$ cat src/rtl/mem_pkg.sv
// Shared definitions for the memory-port arbiter: write-size codes,
// FSM state type and a small index helper.
package mem_pkg;

  // Write-size encoding carried on ch_ws / mem_ws (passed through untouched).
  localparam logic [1:0] WS_BYTE = 2'd0;
  localparam logic [1:0] WS_HALF = 2'd1;
  localparam logic [1:0] WS_WORD = 2'd2;

  // Arbiter FSM: wait for a request, own the memory port, pulse completion.
  typedef enum logic [1:0] {
    IDLE = 2'd0,
    MEM  = 2'd1,
    RESP = 2'd2
  } arb_state_t;

  // Next channel index with wrap-around at n (used for the round-robin pointer).
  function automatic int next_idx(input int idx, input int n);
    return (idx + 1 >= n) ? 0 : idx + 1;
  endfunction

endpackage

$ cat src/rtl/rr_pick.sv
// Combinational request picker. Scans the request vector upward from a
// start index, wrapping at NCH, and reports the first set bit. In fixed
// priority mode the scan always starts at 0, so the lowest index wins.
module rr_pick #(
  parameter int NCH = 2,
  parameter int PW  = $clog2(NCH)
) (
  input  logic [NCH-1:0] i_req,
  input  logic [PW-1:0]  i_ptr,
  input  logic           i_fixed,
  output logic [PW-1:0]  o_idx,
  output logic           o_found
);

  // Wrapped priority scan starting at the pointer (or at 0 in fixed mode).
  always_comb begin
    int start;
    int cand;
    // NOTE: every output gets a default before the loop so no path leaves
    // them unassigned; otherwise synthesis would infer latches.
    o_idx   = '0;
    o_found = 1'b0;
    start   = 0;
    cand    = 0;
    if (!i_fixed && (int'(i_ptr) < NCH)) begin
      start = int'(i_ptr);
    end
    for (int off = 0; off < NCH; off++) begin
      cand = start + off;
      if (cand >= NCH) begin
        cand = cand - NCH;
      end
      if (!o_found && i_req[cand]) begin
        o_found = 1'b1;
        o_idx   = PW'(cand);
      end
    end
  end

endmodule

$ cat src/rtl/mem_arbiter.sv
// N-channel memory-port arbiter. Merges several req/rdy masters onto one
// backing memory port with a single outstanding transaction. The winning
// channel's fields are latched in IDLE, presented downstream in MEM, and
// the completion is returned as a one-cycle rdy pulse in RESP.
module mem_arbiter
  import mem_pkg::*;
#(
  parameter  int NCH        = 2,
  parameter  int AW         = 32,
  parameter  int DW         = 32,
  parameter  int FIXED_PRIO = 0,
  localparam int GW         = $clog2(NCH)
) (
  input  logic            clock,
  input  logic            reset,
  // Upstream channels
  input  logic [NCH-1:0]    ch_req,
  input  logic [NCH-1:0]    ch_wr,
  input  logic [NCH*AW-1:0] ch_addr,
  input  logic [NCH*DW-1:0] ch_wdata,
  input  logic [NCH*2-1:0]  ch_ws,
  output logic [DW-1:0]     ch_rdata,
  output logic [NCH-1:0]    ch_rdy,
  // Downstream memory port
  output logic              mem_req,
  output logic              mem_wr,
  output logic [AW-1:0]     mem_addr,
  output logic [DW-1:0]     mem_wdata,
  output logic [1:0]        mem_ws,
  input  logic [DW-1:0]     mem_rdata,
  input  logic              mem_rdy,
  // Status
  output logic [GW-1:0]     grant_id,
  output logic              busy
);

  arb_state_t      r_state;
  logic [GW-1:0]   r_ptr;

  logic [GW-1:0]   w_idx;
  logic            w_found;
  logic [AW-1:0]   w_sel_addr;
  logic [DW-1:0]   w_sel_wdata;
  logic [1:0]      w_sel_ws;
  logic            w_sel_wr;

  // Winner selection; the pointer only matters in round-robin mode.
  rr_pick #(
    .NCH (NCH),
    .PW  (GW)
  ) u_pick (
    .i_req   (ch_req),
    .i_ptr   (r_ptr),
    .i_fixed (FIXED_PRIO != 0),
    .o_idx   (w_idx),
    .o_found (w_found)
  );

  // Fields of the candidate winner, sliced out of the packed channel buses.
  assign w_sel_addr  = ch_addr [int'(w_idx)*AW +: AW];
  assign w_sel_wdata = ch_wdata[int'(w_idx)*DW +: DW];
  assign w_sel_ws    = ch_ws   [int'(w_idx)*2  +: 2];
  assign w_sel_wr    = ch_wr   [w_idx];

  // Arbiter FSM with all outputs registered; reset abandons any transaction.
  always_ff @(posedge clock or negedge reset) begin
    if (!reset) begin
      r_state   <= IDLE;
      r_ptr     <= '0;
      grant_id  <= '0;
      busy      <= 1'b0;
      mem_req   <= 1'b0;
      mem_wr    <= 1'b0;
      mem_addr  <= '0;
      mem_wdata <= '0;
      mem_ws    <= '0;
      ch_rdata  <= '0;
      ch_rdy    <= '0;
    end else begin
      // NOTE: non-blocking assignments throughout, so every register here
      // updates from pre-edge values regardless of statement order.
      case (r_state)
        IDLE: begin
          if (w_found) begin
            grant_id  <= w_idx;
            mem_addr  <= w_sel_addr;
            mem_wdata <= w_sel_wdata;
            mem_ws    <= w_sel_ws;
            mem_wr    <= w_sel_wr;
            mem_req   <= 1'b1;
            busy      <= 1'b1;
            r_state   <= MEM;
          end
        end

        MEM: begin
          // Latched fields stay constant; a write still returns mem_rdata.
          if (mem_rdy) begin
            ch_rdata <= mem_rdata;
            mem_req  <= 1'b0;
            ch_rdy   <= NCH'(1) << grant_id;
            r_state  <= RESP;
          end
        end

        RESP: begin
          // Completion pulse lasts exactly this one cycle.
          ch_rdy  <= '0;
          busy    <= 1'b0;
          r_ptr   <= GW'(next_idx(int'(grant_id), NCH));
          r_state <= IDLE;
        end

        default: begin
          mem_req <= 1'b0;
          ch_rdy  <= '0;
          busy    <= 1'b0;
          r_state <= IDLE;
        end
      endcase
    end
  end

endmodule

$ cat config.mk
export PLATFORM = asap7
export DESIGN_NAME = mem_arbiter
export DESIGN_NICKNAME = d
export VERILOG_FILES = /design/src/rtl/mem_pkg.sv /design/src/rtl/rr_pick.sv /design/src/rtl/mem_arbiter.sv
export SDC_FILE = /design/constraint.sdc
export NUM_CORES = 1
export LEC_CHECK = 0
export ABC_AREA = 1
export ABC_CLOCK_PERIOD_IN_PS = 400
export BUFFER_PORTS_ARGS = -buffer_cell BUFx2_ASAP7_75t_R
export CAP_MARGIN = 40
export CORE_ASPECT_RATIO = 1.75
export CORE_MARGIN = 2
export CORE_UTILIZATION = 50
export CORNER = TC
export CTS_CLUSTER_DIAMETER = 15
export CTS_CLUSTER_SIZE = 25
export DETAILED_ROUTE_END_ITERATION = 6
export PLACE_DENSITY = 0.82
export SLEW_MARGIN = 30
export SYNTH_ARGS = -nofsm -noshare
export SYNTH_HDL_FRONTEND = slang
export SYNTH_SLANG_ARGS = --single-unit
$ cat constraint.sdc
# times in ps, capacitances in fF
create_clock -name clock -period 400 [get_ports clock]
set_clock_uncertainty 15 [all_clocks]
set_input_delay 20 -clock clock [delete_from_list [all_inputs] [get_ports clock]]
set_output_delay 20 -clock clock [all_outputs]
set_load 1 [all_outputs]
==> impl_metrics.tcl, run 1 <==
set metrics [dict create \
    status "complete, but fails checks" \
    violations "hold timing" \
    relSlewSlack_pct 18.3 \
    worst_r2r_endpoint "ch_rdata[28]" \
    synth_area_um2 90.2 \
    io_buffers 274 \
    crit_top_cell "BUFx2" \
    coreArea_um2 177 \
    dr.pass1.iters 4 \
    start_kind "register" \
    reg2reg_depth 7 \
    ys_seq_elements 107 \
    grt_max_degree 69 \
    cts_made_buffers 9 \
    slowest_delay_ps 93 \
    vias 9900 \
    hold_violations 25 \
    regArea_um2 40.6 \
    yosysTopAreaCellShare_pct 45.0 \
    ys.warnings.count 1 \
    period_minus_slack_ps 348 \
    nets 1636 \
    die_h_um 21.8 \
    numClockSinks 107 \
    initial_core_util_pct 50.9 \
    synth_largest_area_cell "DFFASRHQNx1" \
    area_growth_pct 70.1 \
    startpoint "r_state[0]" \
    ios 275 \
    crit_type "register to register" \
    die-area_um2 308 \
    cp_cell_sequence "INVx2, AND3x1, BUFx6f, NAND2x1, BUFx2, OAI21x1, BUFx2" \
    grt_pass1_vias 7936 \
    hp-class "primary input to register" \
    syn_avg_cell_area_um2 0.147 \
    yosysUniqueCellTypes 19 \
    ys_seq_area_share_pct 45.0 \
    fp.dieW_um 14.2 \
    grt_pass1_wl_um 4390 \
    num_rows 65 \
    wl_m4_um 461 \
    grt_use_total_pct 11.4 \
    drive_above_1_share_pct 56.4 \
    worst_ep_required_time_ps 441 \
    gp_congestion 0.568 \
    n_antenna_cell 0 \
    clock_latency_ps 71 \
    cts.repair.resized 0 \
    grt_overflow 0 \
    worst-r2r-setup-slack_ps 52 \
    instances_no_fill 1600 \
    cp_slowest_cell "DFFASRHQNx1" \
    synthCells 615 \
    htreeDepth 3 \
    wl_m3_um 2020 \
    worst-path-max-fanout 66 \
    first_iter_violations 205 \
    synth_area_leaders "DFFASRHQNx1 45%, OAI21x1 31%, INVx1 5.2%" \
    holdBufCountCts 225 \
    setup.worst_path.end_class "register" \
    r2r_start "r_state[0]" \
    peakVddDrop_v 0.00687 \
    final_antenna_net_count 0 \
    final.period_utilization_pct 86.9 \
    wl_um 3710 \
    fill_cells 543 \
    multi_input_area_um2 39.6 \
    drc 0 \
    drt-m2-wl_um 934 \
    wire_per_inst_um 2.32 \
    maxUsedRoutingLayer "M7" \
    cts_tree "done" \
    finalSetupViolations 0 \
    worst_slew_pin_slew_ps 262 \
    p_total_mw 2.09 \
    cts-root-buf "BUFx4" \
    clk_pin_slew_worst_paths_ps 37 \
    vias_per_cell 6.19 \
    cts_setup_buffers 0 \
    cts_max_path_buffers 2 \
    dpl.cell_count 1092 \
    fmax_ghz 2.88 \
    holdWs_ps -33.0 \
    p_leak_nw 110 \
    setup_tns_ps 0 \
    p_per_area_nw_per_um2 13600 \
    drv_cap 0 \
    rsz0062_at_grt "false" \
    critPathArrivalTime_ps 389 \
    endpoint "ch_rdata[28]" \
    dp_hpwl_um 1880 \
    drv_slew 0 \
]
[cell usage after synthesis, drive strengths merged]
cell type,count
AO21,5
AND3,1
AOI21,1
OAI21,236
OA21,1
INV,110
NAND2,37
NOR2,70
DFFASRHQN,107
OR3,1
BUF,45
TIEHI,1
[cells in the final DEF, fill, tap and decap left out, drive strengths merged]
cell type / instances
OR3: 1
AND3: 1
AOI21: 1
CKINVDC: 3
OAI21: 236
OA21: 1
NAND2: 37
INV: 113
AO21: 5
TIEHI: 107
DFFASRHQN: 107
NOR2: 70
BUF: 788
[critical path, delay by kind of cell, from the launching register on]
kind | cells | cell delay, ps
flip-flops | 1 | 93
buffers and inverters | 4 | 118
AND/OR/NAND/NOR | 2 | 53
AO/OA/AOI/OAI | 1 | 9
[report_power, final]
| part | internal (mW) | switching (mW) | total (mW) |
|---|---|---|---|
| combinational | 0.571 | 0.692 | 1.26 |
| clock | 0.0642 | 0.129 | 0.193 |
| sequential | 0.542 | 0.0905 | 0.632 |
| total | 1.18 | 0.912 | 2.09 |
[routing by layer]
layer	global-route usage [%]	vias up
M2	19.4	5153
M6	0	6
M4	5.24	208
M3	24.1	997
M5	6.75	6
M1	-	3530
M7	0.198	-
[kinds of logic after synthesis]
| family | count (synthesis) | synth area share, % |
|---|---|---|
| compound gates | 243 | 31.2 |
| buf+inv | 155 | 11.1 |
| simple gates | 109 | 12.6 |
| flops | 107 | 45.0 |
| other cells | 1 | 0.0485 |
[state kept, by name, indices dropped and copies added (netlist names), 2 cells and up]
signal	flops
ch_rdata	32
mem_addr	32
mem_wdata	32
ch_rdy	2
mem_ws	2
r_state	2
[per-stage QoR]
step,hold WS [ps],setup slack [ps],utilization (%),instance area (µm²)
floorplan,-16.2,169,-,94.8
global placement,19.2,118,64.9,115
detailed placement,21.2,114,64.9,115
CTS,-51.6,89.0,75.6,134
global route,-34.3,57.3,86.5,153
finish,-33.0,52.4,86.5,153
[layout make-up]
cell class	instances	share of cell area [%]
timing repair buffer	778	37.4
tap	130	2.47
multi-input combinational	352	25.8
clock buffer	10	0.732
clock inverter	6	0.913
sequential	107	26.4
inverter	110	3.17
tie	107	3.05
[worst min path at each step]
stage,start,to,depth (start not counted)
2_1_floorplan,reset,busy,0
3_3_place_gp,reset,mem_wdata[9],1
3_5_place_dp,reset,mem_wdata[9],1
4_1_cts,ch_addr[35],mem_addr[3],3
5_1_grt,ch_addr[24],mem_addr[24],4
6_report,ch_wdata[7],mem_wdata[7],4
Note: power is estimated with default switching activity, not from simulation.
==> run 2, diff against run 1 <==
PLACE_DENSITY = 0.8   (was 0.82)
SYNTH_HIERARCHICAL = 1   (was unset)
SYNTH_MINIMUM_KEEP_SIZE = 0   (was unset)
==> run 2 against run 1 <==
Against the previous run: the flow now finishes without violations; sequential cell count unchanged; total power fell by 0.98%; area after synthesis is 18% higher; design area rose by 5.2%; global-route usage fell by 1.3 points; clock power down 7%; die area up 13%; wire length decreased by 12%; via count fell by 2.5%; register-to-register slack got worse by 12 ps; sequential power down 5.2%; sequential share of layout area down 1.3 points; critical path type unchanged; largest cell class is now multi-input gates.
==> impl_metrics.tcl, run 2 <==
set metrics [dict create \
    worst_slew_pin_slew_ps 198 \
    cts_tree "done" \
    ys_async_sr_fraction_pct 100 \
    critPathArrivalTime_ps 395 \
    drive_above_1_share_pct 52.7 \
    ys_seq_elements 107 \
    synthFlopType "DFFASRHQNx1" \
    numClockSinks 107 \
    slowest_delay_ps 111 \
    final.period_utilization_pct 89.8 \
    final_common_cell "BUFx2" \
    n_antenna_cell 0 \
    hold_violations 0 \
    startpoint "r_state[1]" \
    final_antenna_net_count 0 \
    htreeDepth 3 \
    ios 275 \
    worst_ep_required_time_ps 436 \
    cp_cell_sequence "INVx8, NOR2x2, BUFx24, NAND3x2, BUFx2, NAND2x2, BUFx2" \
    first_iter_violations 135 \
    cts.repair.resized 0 \
    die_h_um 23.3 \
    io_buffers 274 \
    top_regs "ch_rdata: 32 flops, mem_addr: 32 flops, mem_wdata: 32 flops" \
    dr.pass1.iters 4 \
    relSlewSlack_pct 38.0 \
    wire_per_inst_um 1.96 \
    synthCells 794 \
    cp_slowest_cell "DFFASRHQNx1" \
    cts-root-buf "BUFx4" \
    clock_latency_ps 68 \
    grt_overflow 0 \
    hp-class "primary input to register" \
    fmax_ghz 2.78 \
    ys.warnings.count 33 \
    synth_area_um2 106 \
    die-area_um2 349 \
    vias 9649 \
    crit_top_cell "BUFx2" \
    initial_core_util_pct 51.5 \
    worst-path-max-fanout 22 \
    yosys-top-cells-count "174 x INVx1, 171 x OAI21x1, 150 x NAND2x1" \
    drv_slew 0 \
    post-synth-top-count-cell "INVx1" \
    coreArea_um2 206 \
    grt_use_total_pct 10.1 \
    nets 1704 \
    p_total_mw 2.07 \
    drv_cap 0 \
    hold_depth 6 \
    area_growth_pct 52.0 \
    start_kind "register" \
    final_cell_mix "657 x BUFx2, 173 x INVx1, 171 x OAI21x1, 150 x NAND2x1" \
    grt_pass1_wl_um 4550 \
    fp.dieW_um 15.0 \
    worst_r2r_endpoint "ch_rdata[0]" \
    clk_pin_slew_worst_paths_ps 31 \
    drc 0 \
    peakVddDrop_v 0.00975 \
    grt_pass1_vias 8769 \
    ys_seq_area_share_pct 38.2 \
    holdBufCountCts 259 \
    yosysTopAreaCellShare_pct 38.2 \
    crit_type "register to register" \
    period_minus_slack_ps 359 \
    hold_path_end "grant_id" \
    wl_um 3280 \
    synth_area_leaders "DFFASRHQNx1 38%, OAI21x1 19%, NAND2x1 12%" \
    vias_per_cell 5.75 \
    cts_made_buffers 9 \
    worst-r2r-setup-slack_ps 41 \
    cts_max_path_buffers 2 \
    setup_tns_ps 0 \
    holdWs_ps 0.911 \
    p_leak_nw 113 \
    reg2reg_depth 7 \
    hp-start "ch_req[1]" \
    syn_avg_cell_area_um2 0.134 \
    rsz0062_at_grt "false" \
    yosysUniqueCellTypes 24 \
    num_rows 70 \
    setup.worst_path.end_class "register" \
    p_per_area_nw_per_um2 12800 \
    finalSetupViolations 0 \
    final_util_pct 78.3 \
    cts_setup_buffers 0 \
    grt_max_degree 85 \
    dp_hpwl_um 2030 \
    r2r_start "r_state[1]" \
    synth_largest_area_cell "DFFASRHQNx1" \
    status "finished clean" \
    gp_congestion 0.558 \
]
run 2: area by class of cell:
| cell class | instances | area [µm²] |
|---|---|---|
| flip-flops and latches | 107 | 40.6 |
| clock inverters | 3 | 0.219 |
| inverters | 179 | 8.05 |
| tie cells | 108 | 4.72 |
| repair buffers | 673 | 50.4 |
| multi-input cells | 455 | 51.7 |
| well taps | 140 | 4.08 |
| clock buffers | 13 | 1.57 |
| fillers | 808 | 44.8 |
run 2: cells by family (layout without fill, tap and decap cells):
kind of cell / count (synthesis) / in the layout / synth area share [%]
other: 2 / 108 / 0.0824
AOI/OAI and AO/OA: 175 / 175 / 19.2
and+or+nand+nor: 280 / 280 / 29.5
DFF: 107 / 107 / 38.2
buffers and inverters: 230 / 868 / 13.0
run 2: worst max-delay path by stage:
stage / end
2_1_floorplan: mem_addr[15]
3_3_place_gp: ch_rdata[25]
3_5_place_dp: ch_rdata[14]
4_1_cts: ch_rdata[14]
5_1_grt: ch_rdata[0]
6_report: ch_rdata[0]
run 2: routing by layer:
metal | wire (µm) | track usage, %
M6 | 0 | 0
M3 | 1740 | 22.1
M5 | 186 | 3.99
M2 | 936 | 18.4
M4 | 419 | 4.55
M7 | 0 | 0
run 2: stage by stage:
| step | area (µm²) | std cells | setup slack, ps |
|---|---|---|---|
| floorplan | 111 | 900 | 150 |
| global placement | 131 | 1276 | 90.4 |
| detailed placement | 131 | 1276 | 86.6 |
| CTS | 152 | 1551 | 52.7 |
| global route | 161 | 1678 | 29.2 |
| finish | 161 | 1678 | 40.8 |
run 2: report_power, final:
part / switching [mW] / total, mW / internal [mW]
Clock: 0.104 / 0.180 / 0.0756
Sequential: 0.0609 / 0.599 / 0.538
Combinational: 0.725 / 1.29 / 0.564
run 2: worst max-delay path: cells and delay by family, from the launching register on:
kind                   cells  cell delay (ps)
buffers and inverters      4              124
flip-flops                 1              111
AND/OR/NAND/NOR            3               78
==> run 3, diff against run 2 <==
ABC_AREA = unset   (was 1)
PLACE_DENSITY = 0.84   (was 0.8)
==> run 3 against run 2 <==
Against the previous run: global-route usage rose by 1.6 points; first-iteration DRC count rose by 87%; count of clock-buffer cells in the layout fell by 1; critical path depth rose by 3; sequential share of layout area rose by 4.4 points; design area fell by 15%; combinational power fell by 34%; synthesized cell count fell by 22%; worst hold slack improved by 2.1 ps; setup slack got worse by 0.18 ps; largest cell class is now non-clock buffers.
==> impl_metrics.tcl, run 3 <==
set metrics [dict create \
    dr.pass1.iters 4 \
    final_util_pct 85.3 \
    n_antenna_cell 0 \
    wl_m4_um 422 \
    yosysUniqueCellTypes 23 \
    critPathArrivalTime_ps 396 \
    die-area_um2 287 \
    post-synth-top-count-cell "INVx1" \
    p_comb_share_pct 50.5 \
    holdWs_ps 3.00 \
    htreeDepth 3 \
    worst_ep_required_time_ps 437 \
    worst-path-max-fanout 45 \
    initial_core_util_pct 51.2 \
    grt_overflow 0 \
    gp_congestion 0.559 \
    grt_pass1_vias 7890 \
    synth_largest_area_cell "DFFASRHQNx1" \
    vias 9234 \
    wire_per_inst_um 2.25 \
    synth_area_um2 82.4 \
    finalWorstSetupSlack_ps 40.7 \
    instances_no_fill 1480 \
    io_buffers 274 \
    holdBufCountCts 223 \
    yosysTopAreaCellShare_pct 49.2 \
    cts.repair.resized 0 \
    worst_slew_pin_slew_ps 172 \
    cts_tree "done" \
    peakVddDrop_v 0.00681 \
    drt-m2-wl_um 831 \
    fp.dieW_um 13.7 \
    maxUsedRoutingLayer "M7" \
    relSlewSlack_pct 46.1 \
    cts_made_buffers 9 \
    top_regs "ch_rdata: 32 flops, mem_addr: 32 flops, mem_wdata: 32 flops" \
    swShare_pct 36.8 \
    fill_cells 560 \
    yosys-top-cells-count "175 x INVx1, 107 x DFFASRHQNx1, 68 x AOI21x1, 68 x NAND2x1, 68 x OA211x2" \
    dpl.cell_count 1091 \
    final_common_cell "BUFx2" \
    seqPwrFrac_pct 38.4 \
    cts-root-buf "BUFx4" \
    ys_async_sr_fraction_pct 100 \
    p_sw_mw 0.622 \
    rsz0062_at_grt "false" \
    drv_cap 0 \
    drv_slew 0 \
    dp_slack_ps 95.3 \
    die_h_um 21.0 \
    numClockSinks 107 \
    clock_latency_ps 69 \
    hp-class "primary input to register" \
    cts_setup_buffers 0 \
    p_per_area_nw_per_um2 12300 \
    wl_um 3330 \
    num_rows 62 \
    first_iter_violations 252 \
    status "finished clean" \
    synthFlopType "DFFASRHQNx1" \
    reg2reg_depth 10 \
    drc 0 \
    setup.worst_path.end_class "register" \
    hold_violations 0 \
    vias_per_cell 6.24 \
    crit_type "register to register" \
    start_kind "register" \
    grt_max_degree 69 \
    final.period_utilization_pct 89.8 \
    ys_seq_elements 107 \
    cts_max_path_buffers 2 \
    area_growth_pct 66.7 \
    ys_seq_area_share_pct 49.2 \
    final_cell_mix "644 x BUFx2, 175 x INVx1, 107 x DFFASRHQNx1, 107 x TIEHIx1" \
    fmax_ghz 2.78 \
    drive_above_1_share_pct 55.5 \
    syn_avg_cell_area_um2 0.133 \
    final_antenna_net_count 0 \
    clk_pin_slew_worst_paths_ps 33 \
    synthCells 618 \
    synth_area_leaders "DFFASRHQNx1 49%, AOI21x1 9.6%, OA211x2 9.6%" \
    period_minus_slack_ps 359 \
    clkPwrFrac_pct 11.0 \
    finalSetupViolations 0 \
    ys.warnings.count 33 \
    ios 275 \
    hold_depth 5 \
    coreArea_um2 161 \
    dp_hpwl_um 1880 \
    setup_tns_ps 0 \
    grt_use_total_pct 11.6 \
    nets 1522 \
    grt_pass1_wl_um 4280 \
    wl_m3_um 1720 \
    p_leak_nw 102 \
    intPower_mw 1.07 \
]
[run 3: cell types whose count changed in the layout (fill, tap and decap cells not counted), moves of 4 or more]
| cell | delta |
|---|---|
| AND4x1 | +32 |
| OR2x2 | -67 |
| NAND3x2 | -21 |
| OA211x2 | +68 |
| AOI21x1 | +65 |
| OR3x1 | +4 |
| NAND3x1 | -14 |
| AO21x1 | +38 |
| OAI21x1 | -170 |
| NAND2x1 | -82 |
| NAND2x2 | -25 |
| BUFx2 | -13 |
[run 3: worst paths after layout]
kind | from | endpoint | slack (ps)
max | r_ptr | mem_addr[14] | 41
max in group asynchronous | reset | mem_wdata[18] | 273
min in group asynchronous | reset | mem_addr[2] | 5
min reg2reg | ch_rdata[29] | ch_rdata[29] | 54
max reg2reg | r_ptr | mem_addr[14] | 41
min | mem_rdata[8] | ch_rdata[8] | 3
[run 3: per-layer routing]
metal | vias up | GRT usage (%)
M1 | 3306 | -
M2 | 4710 | 19.9
M3 | 974 | 25.0
M4 | 238 | 5.01
M5 | 4 | 6.97
M6 | 2 | 0.0211
M7 | - | 0.139
[run 3: logic make-up (layout without fill, tap and decap cells)]
group	after synthesis	in the layout	synth area share [%]
AOI/OAI and AO/OA	176	176	23.6
buffers and inverters	223	855	14.7
other	2	108	0.106
and+or+nand+nor	110	110	12.3
DFF	107	107	49.2
[run 3: per-stage QoR]
step	power [mW]	area, µm²
2_1_floorplan	1.04	87.0
3_3_place_gp	1.28	108
3_5_place_dp	1.29	108
4_1_cts	1.56	126
5_1_grt	1.74	137
6_report	1.69	137
[run 3: power groups by stage]
stage / sequential, mW / clock, mW / combinational (mW)
5_1_grt: 0.656 / 0.193 / 0.892
3_5_place_dp: 0.652 / 0 / 0.634
3_3_place_gp: 0.648 / 0 / 0.627
2_1_floorplan: 0.638 / 0 / 0.400
4_1_cts: 0.640 / 0.183 / 0.734
6_report: 0.650 / 0.186 / 0.855
[run 3: critical path, cell delays in order, from the launching register on]
cell and delay, ps:
DFFASRHQNx1 61, INVx1 18, INVx2 9, OAI21x1 13
AND2x4 57, BUFx6f 46, NAND2x1 14, OA211x2 37
BUFx2 21, AOI21x1 12, BUFx2 26
[run 3: final cells by class]
| type | instances | area [µm²] | area share, % |
|---|---|---|---|
| Clock inverter | 4 | 0.379 | 0.276 |
| Timing Repair Buffer | 661 | 49.1 | 35.8 |
| Clock buffer | 12 | 1.47 | 1.07 |
| Sequential cell | 107 | 40.6 | 29.5 |
| Tap cell | 124 | 3.62 | 2.63 |
| Inverter | 178 | 7.83 | 5.70 |
| Tie cell | 108 | 4.72 | 3.44 |
| Multi-Input combinational cell | 286 | 29.6 | 21.5 |
